<file path="src/rtl/irrigation_pkg.sv">
// Shared types and constants for the irrigation timer controller: FSM state
// encoding, counter width/terminal value and watchdog limit.
package irrigation_pkg;

  typedef enum logic [2:0] {
    IDLE      = 3'd0,
    LOAD      = 3'd1,
    WATER     = 3'd2,
    SOAK_LOAD = 3'd3,
    SOAK      = 3'd4,
    DONE      = 3'd5,
    FAULT     = 3'd6
  } state_e;

  localparam int             CNT_W      = 4;
  localparam logic [CNT_W-1:0] CNT_MAX  = 4'hF;
  localparam int             WDOG_LIMIT = 16;
  localparam int             WDOG_W     = 5;

  function automatic logic is_count_state(state_e s);
    return (s == WATER) || (s == SOAK);
  endfunction

endpackage

</file>
<file path="src/rtl/irrigation_timer_ctrl_if.sv">
// Bundle of sequencer-side (start/abort/duration, status) and counter-side
// (load/d/up_down/cten_n, q/max_min) signals of the irrigation timer controller.
interface irrigation_timer_ctrl_if;
  import irrigation_pkg::*;

  logic             start;
  logic             abort;
  logic [CNT_W-1:0] duration;
  logic             valve_on;
  logic             busy;
  logic             done;
  logic             fault;
  logic             cnt_load;
  logic [CNT_W-1:0] cnt_d;
  logic             cnt_up_down;
  logic             cnt_cten_n;
  logic [CNT_W-1:0] cnt_q;
  logic             cnt_max_min;

  // Controller view
  modport slave (
    input  start, abort, duration, cnt_q, cnt_max_min,
    output valve_on, busy, done, fault, cnt_load, cnt_d, cnt_up_down, cnt_cten_n
  );

  // Environment view: sequencer plus counter
  modport master (
    output start, abort, duration, cnt_q, cnt_max_min,
    input  valve_on, busy, done, fault, cnt_load, cnt_d, cnt_up_down, cnt_cten_n
  );

endinterface

</file>
<file path="src/rtl/irrigation_timer_ctrl_tick_prescaler.sv">
// Divides clk by PRESCALE while enabled; restarts from zero on clear so the
// first tick of a phase lands PRESCALE-1 cycles after entry.
module tick_prescaler #(
  parameter int PRESCALE = 4
) (
  input  logic clk,
  input  logic rst,
  input  logic clear_i,
  input  logic en_i,
  output logic tick_o
);

  localparam int                PRE_W    = (PRESCALE > 2) ? $clog2(PRESCALE) : 1;
  localparam logic [PRE_W-1:0]  PRE_LAST = PRE_W'(PRESCALE - 1);

  logic [PRE_W-1:0] pre_q, pre_d;

  always_comb begin
    pre_d = pre_q;
    if (clear_i || !en_i) begin
      pre_d = '0;
    end else if (pre_q == PRE_LAST) begin
      pre_d = '0;
    end else begin
      pre_d = pre_q + 1'b1;
    end
  end

  always_ff @(posedge clk) begin
    if (rst) begin
      pre_q <= '0;
    end else begin
      pre_q <= pre_d;
    end
  end

  assign tick_o = en_i && (pre_q == PRE_LAST);

endmodule

</file>
<file path="src/rtl/irrigation_timer_ctrl.sv">
// Irrigation timer controller: loads the external 4-bit counter, gates the valve
// for one watering cycle per start, with a per-phase watchdog.
// Optional soak phase after watering: define IRRIG_SOAK_PHASE_EN.
module irrigation_timer_ctrl
  import irrigation_pkg::*;
#(
  parameter int PRESCALE = 4
) (
  input logic                    clk,
  input logic                    rst,
  irrigation_timer_ctrl_if.slave ctrl_if
);

  state_e            state_q, state_d;
  logic [CNT_W-1:0]  dur_q, dur_d;
  logic [WDOG_W-1:0] wdog_q, wdog_d;
  logic              counting;
  logic              phase_entry;
  logic              tick;
  logic              tick_eff;
  logic              wdog_expire;

  assign counting    = is_count_state(state_q);
  assign phase_entry = (state_d != state_q);

  tick_prescaler #(.PRESCALE(PRESCALE)) u_prescaler (
    .clk     (clk),
    .rst     (rst),
    .clear_i (phase_entry),
    .en_i    (counting),
    .tick_o  (tick)
  );

  // Ticks are swallowed at terminal count so the counter never wraps.
  assign tick_eff    = tick & ~ctrl_if.cnt_max_min;
  assign wdog_expire = tick_eff && (wdog_q == WDOG_W'(WDOG_LIMIT - 1));

  always_comb begin
    state_d = state_q;
    dur_d   = dur_q;
    unique case (state_q)
      IDLE: begin
        if (ctrl_if.start && !ctrl_if.abort) begin
          dur_d   = ctrl_if.duration;
          state_d = LOAD;
        end
      end
      LOAD:  state_d = (dur_q != '0) ? WATER : DONE;
      WATER: begin
        if (ctrl_if.cnt_max_min) begin
`ifdef IRRIG_SOAK_PHASE_EN
          state_d = SOAK_LOAD;
`else
          state_d = DONE;
`endif
        end else if (wdog_expire) begin
          state_d = FAULT;
        end
      end
`ifdef IRRIG_SOAK_PHASE_EN
      SOAK_LOAD: state_d = SOAK;
      SOAK: begin
        if (ctrl_if.cnt_max_min) begin
          state_d = DONE;
        end else if (wdog_expire) begin
          state_d = FAULT;
        end
      end
`endif
      DONE:    state_d = IDLE;
      FAULT:   state_d = FAULT;
      default: state_d = IDLE;
    endcase
    if (ctrl_if.abort && (state_q != IDLE)) begin
      state_d = IDLE;
    end
  end

  always_comb begin
    wdog_d = wdog_q;
    if (phase_entry || !counting) begin
      wdog_d = '0;
    end else if (tick_eff) begin
      wdog_d = wdog_q + 1'b1;
    end
  end

  always_ff @(posedge clk) begin
    if (rst) begin
      state_q <= IDLE;
      dur_q   <= '0;
      wdog_q  <= '0;
    end else begin
      state_q <= state_d;
      dur_q   <= dur_d;
      wdog_q  <= wdog_d;
    end
  end

  always_comb begin
    ctrl_if.valve_on    = 1'b0;
    ctrl_if.busy        = 1'b0;
    ctrl_if.done        = 1'b0;
    ctrl_if.fault       = 1'b0;
    ctrl_if.cnt_load    = 1'b0;
    ctrl_if.cnt_d       = '0;
    ctrl_if.cnt_up_down = 1'b1;
    ctrl_if.cnt_cten_n  = ~tick_eff;
    unique case (state_q)
      IDLE: ;
      LOAD: begin
        ctrl_if.busy     = 1'b1;
        ctrl_if.cnt_load = 1'b1;
        ctrl_if.cnt_d    = dur_q;
      end
      WATER: begin
        ctrl_if.busy     = 1'b1;
        ctrl_if.valve_on = 1'b1;
      end
`ifdef IRRIG_SOAK_PHASE_EN
      SOAK_LOAD: begin
        ctrl_if.busy        = 1'b1;
        ctrl_if.cnt_load    = 1'b1;
        ctrl_if.cnt_up_down = 1'b0;
      end
      SOAK: begin
        ctrl_if.busy        = 1'b1;
        ctrl_if.cnt_up_down = 1'b0;
      end
`endif
      DONE: begin
        ctrl_if.busy = 1'b1;
        ctrl_if.done = 1'b1;
      end
      FAULT:   ctrl_if.fault = 1'b1;
      default: ;
    endcase
  end

endmodule

</file>
<file path="src/flat_wrapper.sv">
// flat-port wrapper written by rule: the top's interface ports become plain ports
module irrigation_timer_ctrl_flat import irrigation_pkg::*;
#(
  parameter int PRESCALE = 4
)
  (clk, rst, ctrl_if_start, ctrl_if_abort, ctrl_if_duration, ctrl_if_cnt_q, ctrl_if_cnt_max_min, ctrl_if_valve_on, ctrl_if_busy, ctrl_if_done, ctrl_if_fault, ctrl_if_cnt_load, ctrl_if_cnt_d, ctrl_if_cnt_up_down, ctrl_if_cnt_cten_n);
  irrigation_timer_ctrl_if ctrl_if_i ();
  input logic clk;
  input logic rst;
  input wire logic [$bits(ctrl_if_i.start)-1:0] ctrl_if_start;
  input wire logic [$bits(ctrl_if_i.abort)-1:0] ctrl_if_abort;
  input wire logic [$bits(ctrl_if_i.duration)-1:0] ctrl_if_duration;
  input wire logic [$bits(ctrl_if_i.cnt_q)-1:0] ctrl_if_cnt_q;
  input wire logic [$bits(ctrl_if_i.cnt_max_min)-1:0] ctrl_if_cnt_max_min;
  output wire logic [$bits(ctrl_if_i.valve_on)-1:0] ctrl_if_valve_on;
  output wire logic [$bits(ctrl_if_i.busy)-1:0] ctrl_if_busy;
  output wire logic [$bits(ctrl_if_i.done)-1:0] ctrl_if_done;
  output wire logic [$bits(ctrl_if_i.fault)-1:0] ctrl_if_fault;
  output wire logic [$bits(ctrl_if_i.cnt_load)-1:0] ctrl_if_cnt_load;
  output wire logic [$bits(ctrl_if_i.cnt_d)-1:0] ctrl_if_cnt_d;
  output wire logic [$bits(ctrl_if_i.cnt_up_down)-1:0] ctrl_if_cnt_up_down;
  output wire logic [$bits(ctrl_if_i.cnt_cten_n)-1:0] ctrl_if_cnt_cten_n;
  assign ctrl_if_i.start = ctrl_if_start;
  assign ctrl_if_i.abort = ctrl_if_abort;
  assign ctrl_if_i.duration = ctrl_if_duration;
  assign ctrl_if_i.cnt_q = ctrl_if_cnt_q;
  assign ctrl_if_i.cnt_max_min = ctrl_if_cnt_max_min;
  assign ctrl_if_valve_on = ctrl_if_i.valve_on;
  assign ctrl_if_busy = ctrl_if_i.busy;
  assign ctrl_if_done = ctrl_if_i.done;
  assign ctrl_if_fault = ctrl_if_i.fault;
  assign ctrl_if_cnt_load = ctrl_if_i.cnt_load;
  assign ctrl_if_cnt_d = ctrl_if_i.cnt_d;
  assign ctrl_if_cnt_up_down = ctrl_if_i.cnt_up_down;
  assign ctrl_if_cnt_cten_n = ctrl_if_i.cnt_cten_n;
  irrigation_timer_ctrl #(.PRESCALE(PRESCALE)) u_core (.clk(clk), .rst(rst), .ctrl_if(ctrl_if_i));
endmodule
</file>
<file path="config.mk">
export PLATFORM = asap7
export DESIGN_NAME = irrigation_timer_ctrl_flat
export DESIGN_NICKNAME = d
export VERILOG_FILES = /design/src/rtl/irrigation_pkg.sv /design/src/rtl/irrigation_timer_ctrl_if.sv /design/src/rtl/irrigation_timer_ctrl_tick_prescaler.sv /design/src/rtl/irrigation_timer_ctrl.sv /design/src/flat_wrapper.sv
export SDC_FILE = /design/constraint.sdc
export NUM_CORES = 1
export LEC_CHECK = 0
export BUFFER_PORTS_ARGS = -buffer_cell BUFx2_ASAP7_75t_R
export CORE_ASPECT_RATIO = 1.4
export CORE_UTILIZATION = 40
export CORNER = TC
export CTS_CLUSTER_SIZE = 14
export DETAILED_ROUTE_END_ITERATION = 8
export GPL_ROUTABILITY_DRIVEN = 0
export SLEW_MARGIN = 20
export SYNTH_ARGS = -nofsm -noshare
export SYNTH_HDL_FRONTEND = slang
export SYNTH_HIERARCHICAL = 1
export SYNTH_MINIMUM_KEEP_SIZE = 0
export SYNTH_SLANG_ARGS = --single-unit
</file>
<file path="constraint.sdc">
# times in ps, capacitances in fF
create_clock -name clk -period 370 [get_ports clk]
set_input_delay 18.5 -clock clk [delete_from_list [all_inputs] [get_ports clk]]
set_output_delay 18.5 -clock clk [all_outputs]
set_load 2 [all_outputs]
</file>
; Word-level counts from Yosys, hierarchy flattened
; Cells that the tools add are included.
[word_totals]
regBits = 14
in_bits = 13
output_inout_bits = 11
elab_cells = 44
[op_classes]
add_sub_neg = 2
eq_ne = 8
mux = 12
bitwise = 3
reduce_logical = 15
[op_table]
columns = op, n
row1 = $mux 3, 5
row2 = $pmux 3 s4, 1
row3 = $eq 3x3->1 const B, 3
row4 = $reduce_or 3->1, 2
row5 = $add 5x1->5 const B, 1
row6 = $eq 5x4->1 const B, 1
row7 = $mux 1, 5
row8 = $logic_and 1x1->1, 4
row9 = $mux 4, 1
row10 = $reduce_bool 4->1, 1
row11 = $eq 3x1->1 const B, 1
row12 = $eq 3x2->1 const B, 1
row13 = $logic_not 3->1, 1
row14 = $ne 3x3->1, 1
row15 = $reduce_bool 3->1, 1
row16 = $add 2x1->2 const B, 1
row17 = $eq 2x2->1 const B, 1
row18 = $logic_not 1->1, 2
row19 = $logic_or 1x1->1, 2
row20 = $not 1->1, 2
row21 = $reduce_and 2->1, 1
row22 = $reduce_or 2->1, 1
row23 = $and 1x1->1, 1

; Logic depth before layout (Yosys ltp)
; Gate-level depths: netlist (run 1).
[logic_depth]
depth_word = 12
mapped_depth = 11
ltp_nobuf = 10

; Cells and area by module
; The synthesis (run 1) kept the hierarchy.
[modules_own_cells]
columns = mod, n_inst, cells_per_inst, area_each_um2, seq_area_each_um2
row1 = irrigation_timer_ctrl, 1, 95, 11.504, 3.499
row2 = tick_prescaler, 1, 9, 1.210, 0.583

; Least setup slack after synthesis (run 1)
; Ideal clock, no wire load.
[synth_path]
path_type = register to register
from = register u_core.state_q[1]
to = register u_core.wdog_q[3]
setup_time_ps = 20.1
arrival_time_ps = 281.0
t_required_ps = 349.9
slack_ps = 68.9
path_stages_with_launch = 10
n_path_buf = 1
period_less_slack_ps = 301.1
path_cell_list = DFFHQNx1 > BUFx4f > XOR2x2 > AND2x2 > AND3x1 > INVx1 > OR3x1 > OR3x1 > NAND2x1 > OA211x2
[synth_via]
elab_chain_len = 12
word_cells_on_any_way = 20
classes_between = eq/ne (5) / mux (5) / bitwise (1) / reduce/logical (9)
[synth_rtl]
columns = element, line
row1 = "start, declared", irrigation_timer_ctrl.sv:14  ; state_e state_q, state_d;
row2 = "start signal, assigned", irrigation_timer_ctrl.sv:94  ; state_q <= state_d;
row3 = $eq 3x2->1 / $eq 3x3->1 (equally long branches), irrigation_pkg.sv:21  ; return (s == WATER) || (s == SOAK);
row4 = $logic_or 1x1->1 (*), irrigation_pkg.sv:21
row5 = via u_core.counting, irrigation_timer_ctrl.sv:17  ; logic counting;
row6 = $logic_and 1x1->1 (*), irrigation_timer_ctrl_tick_prescaler.sv:37  ; assign tick_o = en_i && (pre_q == PRE_LAST);
row7 = via u_core.tick, irrigation_timer_ctrl.sv:19  ; logic tick;
row8 = $and 1x1->1 (*), irrigation_timer_ctrl.sv:35  ; assign tick_eff = tick & ~ctrl_if.cnt_max_min;
row9 = $logic_and 1x1->1, irrigation_timer_ctrl.sv:36  ; assign wdog_expire = tick_eff && (wdog_q == WDOG_W'(WDOG_LIMIT - 1));
row10 = $mux 3, irrigation_timer_ctrl.sv:56  ; end else if (wdog_expire) begin
row11 = $mux 3, irrigation_timer_ctrl.sv:50  ; if (ctrl_if.cnt_max_min) begin
row12 = $pmux 3 s4, irrigation_timer_ctrl.sv:41  ; unique case (state_q)
row13 = $mux 3, irrigation_timer_ctrl.sv:74  ; if (ctrl_if.abort && (state_q != IDLE)) begin
row14 = $ne 3x3->1, irrigation_timer_ctrl.sv:24  ; assign phase_entry = (state_d != state_q);
row15 = $logic_or 1x1->1, irrigation_timer_ctrl.sv:81  ; if (phase_entry || !counting) begin
row16 = $reduce_or 2->1 (no source line), -
row17 = "end signal, assigned", irrigation_timer_ctrl.sv:96  ; wdog_q <= wdog_d;
row18 = "end, declared", irrigation_timer_ctrl.sv:16  ; logic [WDOG_W-1:0] wdog_q, wdog_d;
; The timed path passes the listed nets; every way through them passes the cells marked *.
; A chain may end at the register's enable or synchronous reset.

; Worst setup path after layout (run 1)
[layout_path]
from = register u_core.state_q[2]
to = register u_core.wdog_q[3]
; The elaborated chain is that of the path after synthesis.

==> results list, run 1 <==
- Filler instances: 189
* P_leak: 0.0139 µW
* Antenna diode count: 0
* Number of different library cells in the post-synthesis netlist: 31
* Die boundary height: 8.67 µm
* Layout Area Growth over Synthesis: 22.1%
- The first global-routing pass estimated 379 µm of wire.
* Fmax: 3340 MHz
- After layout, the worst path uses 80.9% of the clock period.
* Wire length after detailed routing: 227 µm
- Clock-pin slew was measured on the worst setup and hold paths at 27 ps.
- Fin Clk Skew: 3.00 ps
* Kind of start point of the critical path: register
- Die outline area: 58.6 µm²
* Worst Setup EP: u_core/wdog_q[3]
- After the first detailed-routing iteration, the DRC count stood at 33.
* Final setup fails: 0
* H-tree lvl count: 1
- Counting every net in the synthesized netlist gives 117.
- Worst setup path startpoint: u_core/state_q[2]
- Flip-flop cell with the highest count after synthesis: DFFHQNx1
- Estimated wirelength of the detail-placed design: 183 µm
* Cell taking the most area after synthesis: DFFHQNx1
- The worst register-to-register path has a setup slack of 71 ps.
* Post-Syn Area: 12.7 µm²
- For this configuration, the core starts out at a cell density of 41.8%.
- Data on the critical path is required at its endpoint by 410 ps.
* CTS Root Cell: BUFx2
- 24 I/O pins were placed.
- Core occupancy in the finished layout: 51.0%
* Tmin final: 299 ps
- Smallest setup slack after layout: 70.7 ps
- Of all nets on the critical path, the largest fanout is 5.
* #FFs+latches synth: 14
- Fin nets: 138
* Max-cap violation count: 0
- Synth Area per Inst: 0.122 µm²
- In this run, placement finished with an instance count of 166.
* Final global-route overflow total: 0
- Placeable core region: 30.4 µm²
* TritonCTS clock tree: built
- Max clock buf depth: 2
* Std cell rows: 24
* Post-synth top area share: 32.1%
- Inserted Clock Buffers: 3
- Number of hold-repair buffers added at the cts stage: 2
- Hold Crit Class: primary input to register
* Horizontal die dimension: 6.76 µm
- Worst supply voltage drop on vdd: 0.00176 V
- Global routing used 5.18% of the available tracks across all layers.
- Via count normalized by instance count: 5.32
* Final slew viol count: 0
- The routed layout has 915 vias.
- Summed negative setup slack over all endpoints: 0 ps
- Synth cell count leaders: DFFHQNx1, NAND2x1, AND3x1
- The startpoint identified for the worst register-to-register timing path is u_core/state_q[2].
- R2r worst-path depth: 8
* Normalized max-slew margin: 77.6%
- The via count of the first global-routing pass was 939.
* Worst Max-Slew Pin Slew: 71.6 ps
- The count of cells in the finished layout, fillers not included, comes to 172.
* DR WL/cell: 1.32 µm
- At the placement stage, the worst setup path has a slack of 72.7 ps.
- IO Port Bufs: 18
* CTS-repair resized insts: 0
- The detail route stage leaves a number of antenna-violating nets equal to 0.
- Most used standard cell by instance count after synthesis: DFFHQNx1
- Entering global routing, the biggest net connects 11 pins.
- First-pass DRT Iterations: 2
- Top cells by area in the synthesized netlist: DFFHQNx1, NAND2x1, AND3x1
* Hold Fails Final Rpt: 0
* Data arrival time at the worst-slack endpoint: 339 ps
- Area taken by flip-flops and latches: 4.08 µm²
- Post-CTS timing repair inserted 0 buffers for setup.
* Total number of clock tree sinks: 14
- Worst Setup Path Type: register to register
- Multi-input combinational cell area: 7.44 µm²
* Share of final-layout standard cells stronger than drive strength 1: 44.4%
* Number of instances in the synthesized netlist: 104
- Worst reg2reg path endpoint: u_core/wdog_q[3]
- Status: completed
* Number of DRC violations after detailed routing: 0
* RSZ-0062 raised after global routing: false
- The share of the Yosys chip area taken by registers is 32.1%.
* Power per standard cell area: 6390 mW/mm²
* Sort of element at the end of the critical path: register
* Synth async-reset ratio: 0%
* Yosys Warn Count: 34
* Worst skew pair latency: 43 ps
## layer usage
layer  share of wire, %  GRT usage, %  vias to the layer above  wire (µm)
M2                   37          9.75                      480         83
M5                  4.4          2.68                        0         10
M3                   52          10.4                       30        118
M4                  6.6          2.32                       12         15
M7                    0             0                        -          0
M1                    -             -                      393          -
M6                    0             0                        0          0
## through the flow
stage	hold WS, ps	total power (µW)	instance area, µm²
after floorplan	25.6	68.7	12.7
after global placement	45.6	72.4	15.0
after detailed placement	46.6	72.4	15.0
after CTS	2.67	99.8	15.5
after global routing	0.805	102	15.5
final	3.84	99.2	15.5
## worst min-delay path by stage
stage,startpoint,endpoint,depth (start not counted),slack (ps)
after floorplan,ctrl_if_abort,u_core/state_q[1],2,26
after global placement,rst,u_core/state_q[1],3,46
after detailed placement,rst,u_core/state_q[1],3,47
after CTS,ctrl_if_duration[1],u_core/dur_q[1],2,3
after global routing,ctrl_if_duration[2],u_core/dur_q[2],2,0.8
final,ctrl_if_duration[1],u_core/dur_q[1],2,4
## worst max-delay path, stage by stage (launching register included)
cell and delay, ps:
DFFHQNx1 61, XOR2x2 40, AND2x2 23, AND3x1 25, INVx1 14, NOR3x1 24, AOI211x1 27, OA211x2 45
OA211x2 38
## power by group
part           total, µW  switching (µW)  internal, µW
clock               28.5            15.2          13.3
combinational       22.2            11.5          10.7
sequential          48.5            1.68          46.8
total               99.2            28.4          70.8
## kinds of logic (layout without fill, tap and decap cells)
| kind of cell | count (synthesis) | after routing | synth area share [%] |
|---|---|---|---|
| AO/OA/AOI/OAI | 19 | 19 | 18.8 |
| XOR/XNOR | 3 | 3 | 3.90 |
| buffers and inverters | 17 | 37 | 9.06 |
| flip-flops | 14 | 14 | 32.1 |
| other | 1 | 1 | 0.344 |
| AND/OR/NAND/NOR | 50 | 50 | 35.8 |
## cell type report
| class | instances | area share (%) |
|---|---|---|
| tie cells | 1 | 0.282 |
| flip-flops and latches | 14 | 26.3 |
| clock buffers | 4 | 2.16 |
| inverters | 10 | 3.29 |
| well taps | 48 | 9.01 |
| repair buffers | 23 | 11.1 |
| multi-input cells | 72 | 47.9 |
## flip-flops by register name, indices dropped and copies added (netlist names)
register,cells
u_core/u_prescaler/pre_q,2
u_core/wdog_q,5
u_core/dur_q,4
u_core/state_q,3
## cells in the final DEF (no fill, tap or decap), types with 2 or more instances in the layout
master	n
AND2x2	6
AND3x1	10
AND3x2	4
AND4x1	2
AO21x1	3
AO221x1	2
BUFx2	23
BUFx3	3
DFFHQNx1	14
INVx1	7
INVx3	2
NAND2x1	12
NOR2x1	5
OA211x2	7
OA21x2	2
OR2x2	2
OR3x1	7
Power figures use the tool's default switching activity.
==> run 2, diff against run 1 <==
- ABC_AREA: unset -> 1
- clock period: 370 -> 300 ps (I/O delays scaled with it)
==> run 2 against run 1 <==
The flow now finishes with violations (negative setup slack). Power rose by 41%. Sequential power rose by 24%. Register-to-register slack got worse by 110 ps. Clock skew fell by 0.087 ps. Worst setup slack got worse by 110 ps. Sequential cell count did not move. Synthesized cell count rose by 7.7%. Area after synthesis rose by 20%. Global-route usage fell by 0.53 points. First-iteration DRC count fell by 85%. Combinational power rose by 100%. Fmax fell by 13%.
==> results list, run 2 <==
* Final slew viol count: 0
* Sort of element at the end of the critical path: register
- OpenSTA, run right after detailed placement, puts the worst setup slack at -44.0 ps.
* Std cell rows: 26
- At the worst endpoint, the required time is 339 ps.
- After synthesis, the cell types taking the most area are DFFHQNx1, NOR2x2, NOR2x1.
- Total number of vias: 912
* RSZ-0062 raised after global routing: true
- Smallest setup slack after layout: -43.3 ps
* Summed negative setup slack over all endpoints: -280 ps
- Along the worst hold path, the cell count comes to 3.
- For this run, the slowest stage of the critical path takes 71 ps.
* Starting density of the core: 41.8%
- After synthesis the cells add up to 15.2 µm².
- The cell sitting at the root of the clock tree is a BUFx2.
- For this run, design rule violations remaining after detail routing come to 0.
* Vias in the first global route: 978
* Top Registers: u_core/wdog_q (5), u_core/dur_q (4), u_core/state_q (3)
* Status: finished with violations
- Tmin final: 343 ps
- The library cells used most frequently in the layout, excluding fill and tap cells, are BUFx2, BUFx3, NOR2x1, DFFHQNx1, NOR2x2.
* Antenna diode count: 0
- Summed over all cells, the static leakage comes to 0.0189 µW.
- H-tree lvl count: 1
- TritonCTS created 3 clock buffers.
* Most common cell after layout, fill and taps aside: BUFx2
- Number of different library cells in the post-synthesis netlist: 27
- Synthesis produced a netlist with a net count of 125.
- M4 demand-to-capacity share in global routing: 1.84%
- Walking the worst path, the cells encountered are INVx4 -> NOR2x2 -> NAND2x2 -> INVx3 -> AO21x2 -> AND2x2 -> INVx2 -> NOR2x2 -> NAND2x2 -> NOR3x1 -> OAI21x1 -> XOR2x2 -> NAND2x1 -> INVx2 -> NAND3x2 -> NOR3x1.
- For this design, the slowest cell found on the critical path is DFFHQNx2.
- Die outline area: 67.0 µm²
* Cell taking the most area after synthesis: DFFHQNx1
* Power per standard cell area: 7160 mW/mm²
* R2r worst-path depth: 16
- In the final routing, the length of wire on M2 measures 85 µm.
* Routed wl M4: 16 µm
- STA classifies the critical path startpoint as a register.
- In the synthesized netlist, the number of instances is 112.
- Yosys Warn Count: 34
- During placement, the flow inserted port buffers numbering 18.
* DR WL/cell: 1.11 µm
- Global-route wire length before repair: 399 µm
- Worst Max-Slew Pin Slew: 62.7 ps
- Synth async-reset ratio: 0%
- Worst supply voltage drop on vdd: 0.00223 V
* Final setup fails: 8
* Fin nets: 164
* First DRT Iteration DRCs: 5
- After detailed routing, the M3 layer carries 112 µm of wire.
* Most used standard cell by instance count after synthesis: NOR2x1
* Estimated wirelength of the detail-placed design: 197 µm
- Post-route antenna net violation count: 0
- Layout Area Growth over Synthesis: 28.0%
- Worst skew pair latency: 43 ps
* Worst Setup Path Type: register to register
* Normalized max-slew margin: 80.4%
- STA puts the critical path data arrival time at 382 ps.
- Total global routing track utilization: 4.65%
- CP Buf/Inv Count: 4
- Dividing the detail-routed via count by the number of cells gives 4.51.
- M3 track demand over resource: 9.49%
* Hold Fails Final Rpt: 0
- Final Power: 139 µW
- The checks that failed: negative setup slack.
* Hold Crit Class: primary input to register
- Along the worst path, the maximum fanout reaches 2.
- In the global route stage, M2 resource usage came out at 9.34%.
- Across the run, the number of max-cap violations was 0.
* Placeable core region: 36.4 µm²
- For the final database, setup skew stands at 2.92 ps.
- Fmax: 2910 MHz
- Among cell families on the critical path, the largest total delay comes from simple AND/OR/NAND/NOR gates.
* Flip-flop count of the largest register after layout: 5
- In this run the biggest area consumer among cell types represents 26.8% of the synthesized area.
- The floorplan step set the die width to 7.21 µm.
- Worst hold slack: 4.76 ps
- Worst-case register-to-register setup slack: -43 ps
* Core occupancy in the finished layout: 53.5%
* Post-route clock period utilization: 114%
- By count the netlist is led by NOR2x1, DFFHQNx1, INVx1, NOR2x2.
* TritonCTS clock tree: built
* CP Depth: 16
- Die boundary height: 9.30 µm
- Maximum number of pins on one net before global-route repair: 9
* Share of final-layout standard cells stronger than drive strength 1: 55.3%
- For this run the aggregate overflow at the end of global routing stands at 0.
- Synth Area per Inst: 0.136 µm²
* Clock-pin transition on the worst setup and hold timing paths: 26 ps
- Sequential fraction of the synthesis area: 26.8%
- After detailed routing, the total wire length is 224 µm.
- Counting along the longest clock path gives a buffer depth of 2.
- CTS saw 14 sinks.
* First-pass DRT Iterations: 2
- u_core/wdog_q holds more flip-flops than any other register.
- Flip-flop cell with the highest count after synthesis: DFFHQNx1
- In this run the count of I/O pins placed on the die edge is 24.
* Most heavily used metal layer in global routing: M3
* #FFs+latches synth: 14
## run 2: metal layers
| metal | vias up | share of wire [%] |
|---|---|---|
| M4 | 12 | 7.1 |
| M6 | 0 | 0 |
| M3 | 24 | 50 |
| M1 | 416 | - |
| M7 | - | 0 |
| M2 | 460 | 38 |
| M5 | 0 | 4.0 |
## run 2: cell type report
| class | count | area [µm²] |
|---|---|---|
| Fill cell | 215 | 16.9 |
| Multi-Input combinational cell | 79 | 9.64 |
| Sequential cell | 14 | 4.10 |
| Timing Repair Buffer | 38 | 3.09 |
| Tap cell | 52 | 1.52 |
| Inverter | 14 | 0.744 |
| Clock buffer | 4 | 0.335 |
| Tie cell | 1 | 0.0437 |
## run 2: cells by family after synthesis
| kind of cell | share of synthesized area [%] |
|---|---|
| simple gates | 47.0 |
| buf+inv | 10.4 |
| compound gates | 10.2 |
| flops | 26.8 |
| xor+xnor | 5.37 |
| other cells | 0.288 |
## run 2: worst paths after layout
path / end / from
worst max-delay path: u_core/u_prescaler/pre_q[1] / u_core/state_q[0]
worst min-delay path: u_core/state_q[0] / rst
worst max register to register: u_core/u_prescaler/pre_q[1] / u_core/state_q[0]
worst min register to register: u_core/wdog_q[4] / u_core/wdog_q[4]
## run 2: repair_timing
item,4_1_cts,5_1_grt
hold buffers,1,0
hold endpoints to repair,3,0
resized for setup,4,0
setup buffers,3,1
pin swaps,3,2
setup endpoints to repair,8,9
## run 2: through the flow
stage,std cells,area (µm²)
floorplan,112,15.3
global placement,196,18.9
detailed placement,196,18.9
CTS,203,19.6
global route,202,19.5
finish,202,19.5
## run 2: where the power goes
| group | switching, µW | total (µW) | internal [µW] |
|---|---|---|---|
| logic | 25.0 | 44.7 | 19.7 |
| registers | 2.29 | 60.0 | 57.8 |
| clock network | 18.3 | 34.6 | 16.4 |
## run 2: worst min-delay path, stage by stage
cell	delay, ps
BUFx2	13
BUFx2	24
NOR2x1	14
==> run 3, diff against run 2 <==
- PLACE_DENSITY: unset -> 0.72
- clock period: 300 -> 285 ps (I/O delays scaled with it)
==> run 3 against run 2 <==
The flow still finishes with violations (negative setup slack). Register-to-register slack got worse by 19 ps. Sequential cell count unchanged. Via count increased by 13%. First-iteration DRC count decreased by 100%. Clock skew about the same. Wire length increased by 13%. Clock power increased by 5%. Critical endpoint is now u_core/u_prescaler/pre_q[0]. Largest power group unchanged.
==> results list, run 3 (synthesized netlist as in run 2, its figures left out) <==
- The flow ran to the end, but the final reports show violations.
- The checks that failed: negative setup slack.
- The sequential cells in the finished layout cover a total of 4.10 µm².
- RSZ-0062 raised after global routing: true
* H-tree lvl count: 1
- After clock tree synthesis, the clock-pin slew on the worst setup and hold paths is 26 ps.
- Counting along the longest clock path gives a buffer depth of 2.
- For this configuration, the core starts out at a cell density of 41.8%.
- Total number of clock tree sinks: 14
* Largest reg by FF count: u_core/wdog_q
- Buffers placed on the I/O ports in this run total 18.
- The first global-routing pass estimated 445 µm of wire.
- Setup violations remaining at the end of the flow were counted as 8.
- I/O pin total: 24
- The area growth from synthesis to layout is 33.4%.
- At the pin with the least slew margin, the transition time is 61.2 ps.
* Cell internal power dissipation: 100 µW
* Sequence of cells on the critical path: INVx4 -> NOR2x2 -> NAND2x2 -> INVx3 -> AO21x2 -> AND2x2 -> INVx2 -> NOR2x2 -> NAND2x2 -> NOR3x1 -> OAI21x1 -> XOR2x2 -> NAND2x1 -> INVx2 -> NAND3x2 -> NOR3x1
* Tmin final: 347 ps
- Worst skew pair latency: 42 ps
- Max-cap violations in this run came to 0.
- The die is 7.21 µm wide.
* Worst supply voltage drop on vdd: 0.00250 V
* Clk network pwr share: 24.3%
- In the routed layout, each cell is associated on average with a via count of 4.89.
- Of the total power, the share spent switching nets is 32.6%.
- Final slew viol count: 0
- Fin nets: 173
- Power per standard cell area: 7340 mW/mm²
* Antenna diode count: 0
- The detail route stage leaves a number of antenna-violating nets equal to 0.
- Required @ worst endpoint: 323 ps
- For this run, design rule violations remaining after detail routing come to 0.
- For this design the total switching power over the nets is 48.5 µW.
- Std cell rows: 26
* Fin Clk Skew: 2.93 ps
- Worst stage delay on the critical path: 71 ps
- Worst Setup Path Type: register to register
* Final global-route overflow total: 0
- Final cell count without fillers: 211
- At the worst endpoint, the arrival time is 385 ps.
* Filler instances: 200
- Counting tap cells, the placed design contains a total of 202 instances.
* Hold Fails Final Rpt: 0
- Multi-input combinational cell area: 9.70 µm²
- Cells with a size suffix above 1 make up 57.9% of the layout.
- Inserted Clock Buffers: 3
* Post-route clock period utilization: 122%
* DP Area: 19.4 µm²
- The via count of the first global-routing pass came to 1,081.
* Sort of element at the end of the critical path: register
- For this block, the via count after detailed routing is 1,032.
* Final Power: 149 µW
- Slowest cell on the critical path: DFFHQNx2
- Estimated wirelength of the detail-placed design: 225 µm
- For this run, the detailed router's first-pass iteration total came to 1.
* Flip-flop count of the largest register after layout: 5
- Portion of total power attributed to combinational logic: 33.6%
- Fmax: 2880 MHz
- Wire length after detailed routing: 254 µm
- Post-route cell area: 20.3 µm²
* Kind of start point of the critical path: register
* Largest fanout on the critical path: 2
- The worst pin sits at a relative slew slack of 80.9%.
- The library cell used most frequently in the layout, excluding fill and tap cells, is BUFx3.
* Smallest setup slack after layout: -61.8 ps
- Commonest cells after routing, fill and taps aside: BUFx3, BUFx2, NOR2x1, DFFHQNx1, NOR2x2
* Placeable core region: 36.4 µm²
- Maximum number of pins on one net before global-route repair: 9
* Total global routing track utilization: 5.07%
- TritonCTS built the clock tree.
* P_leak: 0.0206 µW
* Die outline area: 67.0 µm²
* Hold Crit Class: primary input to register
* Die boundary height: 9.30 µm
- For this block, the initial DRC count from the detailed router was 0.
* CTS Root Cell: BUFx2
- Top Registers: u_core/wdog_q (5), u_core/dur_q (4), u_core/state_q (3)
- Sequential cells burn 42.2% of the power.
- DR WL/cell: 1.20 µm
run 3: changes by cell type in the layout (fill, tap and decap cells not counted), sizes merged:
cell	change
BUF	+9
run 3: power groups by stage:
stage	sequential (µW)	combinational, µW	clock, µW
3_3_place_gp	65.2	48.3	0
5_1_grt	62.9	52.0	38.3
2_1_floorplan	66.0	36.9	0
6_report	62.8	50.0	36.2
4_1_cts	62.8	49.6	36.5
3_5_place_dp	65.3	49.1	0
run 3: final cells by class:
cell class / instances / share of cell area (%)
Multi-Input combinational cell: 79 / 47.8
Sequential cell: 14 / 20.2
Tie cell: 1 / 0.216
Tap cell: 52 / 7.48
Timing Repair Buffer: 47 / 19.0
Inverter: 14 / 3.67
Clock buffer: 4 / 1.65
run 3: path summary, 6_finish.rpt:
kind / from / to / cells after the start / slack, ps
max: u_core/state_q[0] / u_core/u_prescaler/pre_q[0] / 16 / -62
min: rst / u_core/state_q[0] / 3 / 3
max reg2reg: u_core/state_q[0] / u_core/u_prescaler/pre_q[0] / 16 / -62
min reg2reg: u_core/wdog_q[3] / u_core/wdog_q[3] / 2 / 74
run 3: routing by layer:
layer,vias to the layer above,wire (µm),track usage [%]
M4,17,12,1.27
M6,0,0,0
M3,30,140,11.4
M7,-,0,0
M2,551,89,9.63
M1,434,-,-
M5,0,11,1.97
run 3: timing repair:
item,4_1_cts,5_1_grt
endpoints found under the hold margin,3,0
setup buffers,4,4
hold buffers,1,0
resized for setup,4,1
endpoints found under the setup margin,9,9
pin swaps,4,4
run 3: metrics by stage:
step / setup TNS, ps / hold slack [ps] / setup slack [ps] / utilization, %
finish: -423 / 3.46 / -61.8 / 55.7
global route: -521 / 2.89 / -74.3 / 55.7
CTS: -448 / 3.45 / -65.2 / 55.5
detailed placement: -402 / 36.2 / -64.4 / 53.2
global placement: -346 / 36.1 / -54.4 / 53.2
floorplan: -657 / 7.59 / -97.4 / -
run 3: critical path: cells and delay by family, from the launching register on:
kind / cells / cell delay (ps)
buf+inv: 4 / 45
simple gates: 9 / 144
flops: 1 / 71
xor+xnor: 1 / 35
compound gates: 2 / 45
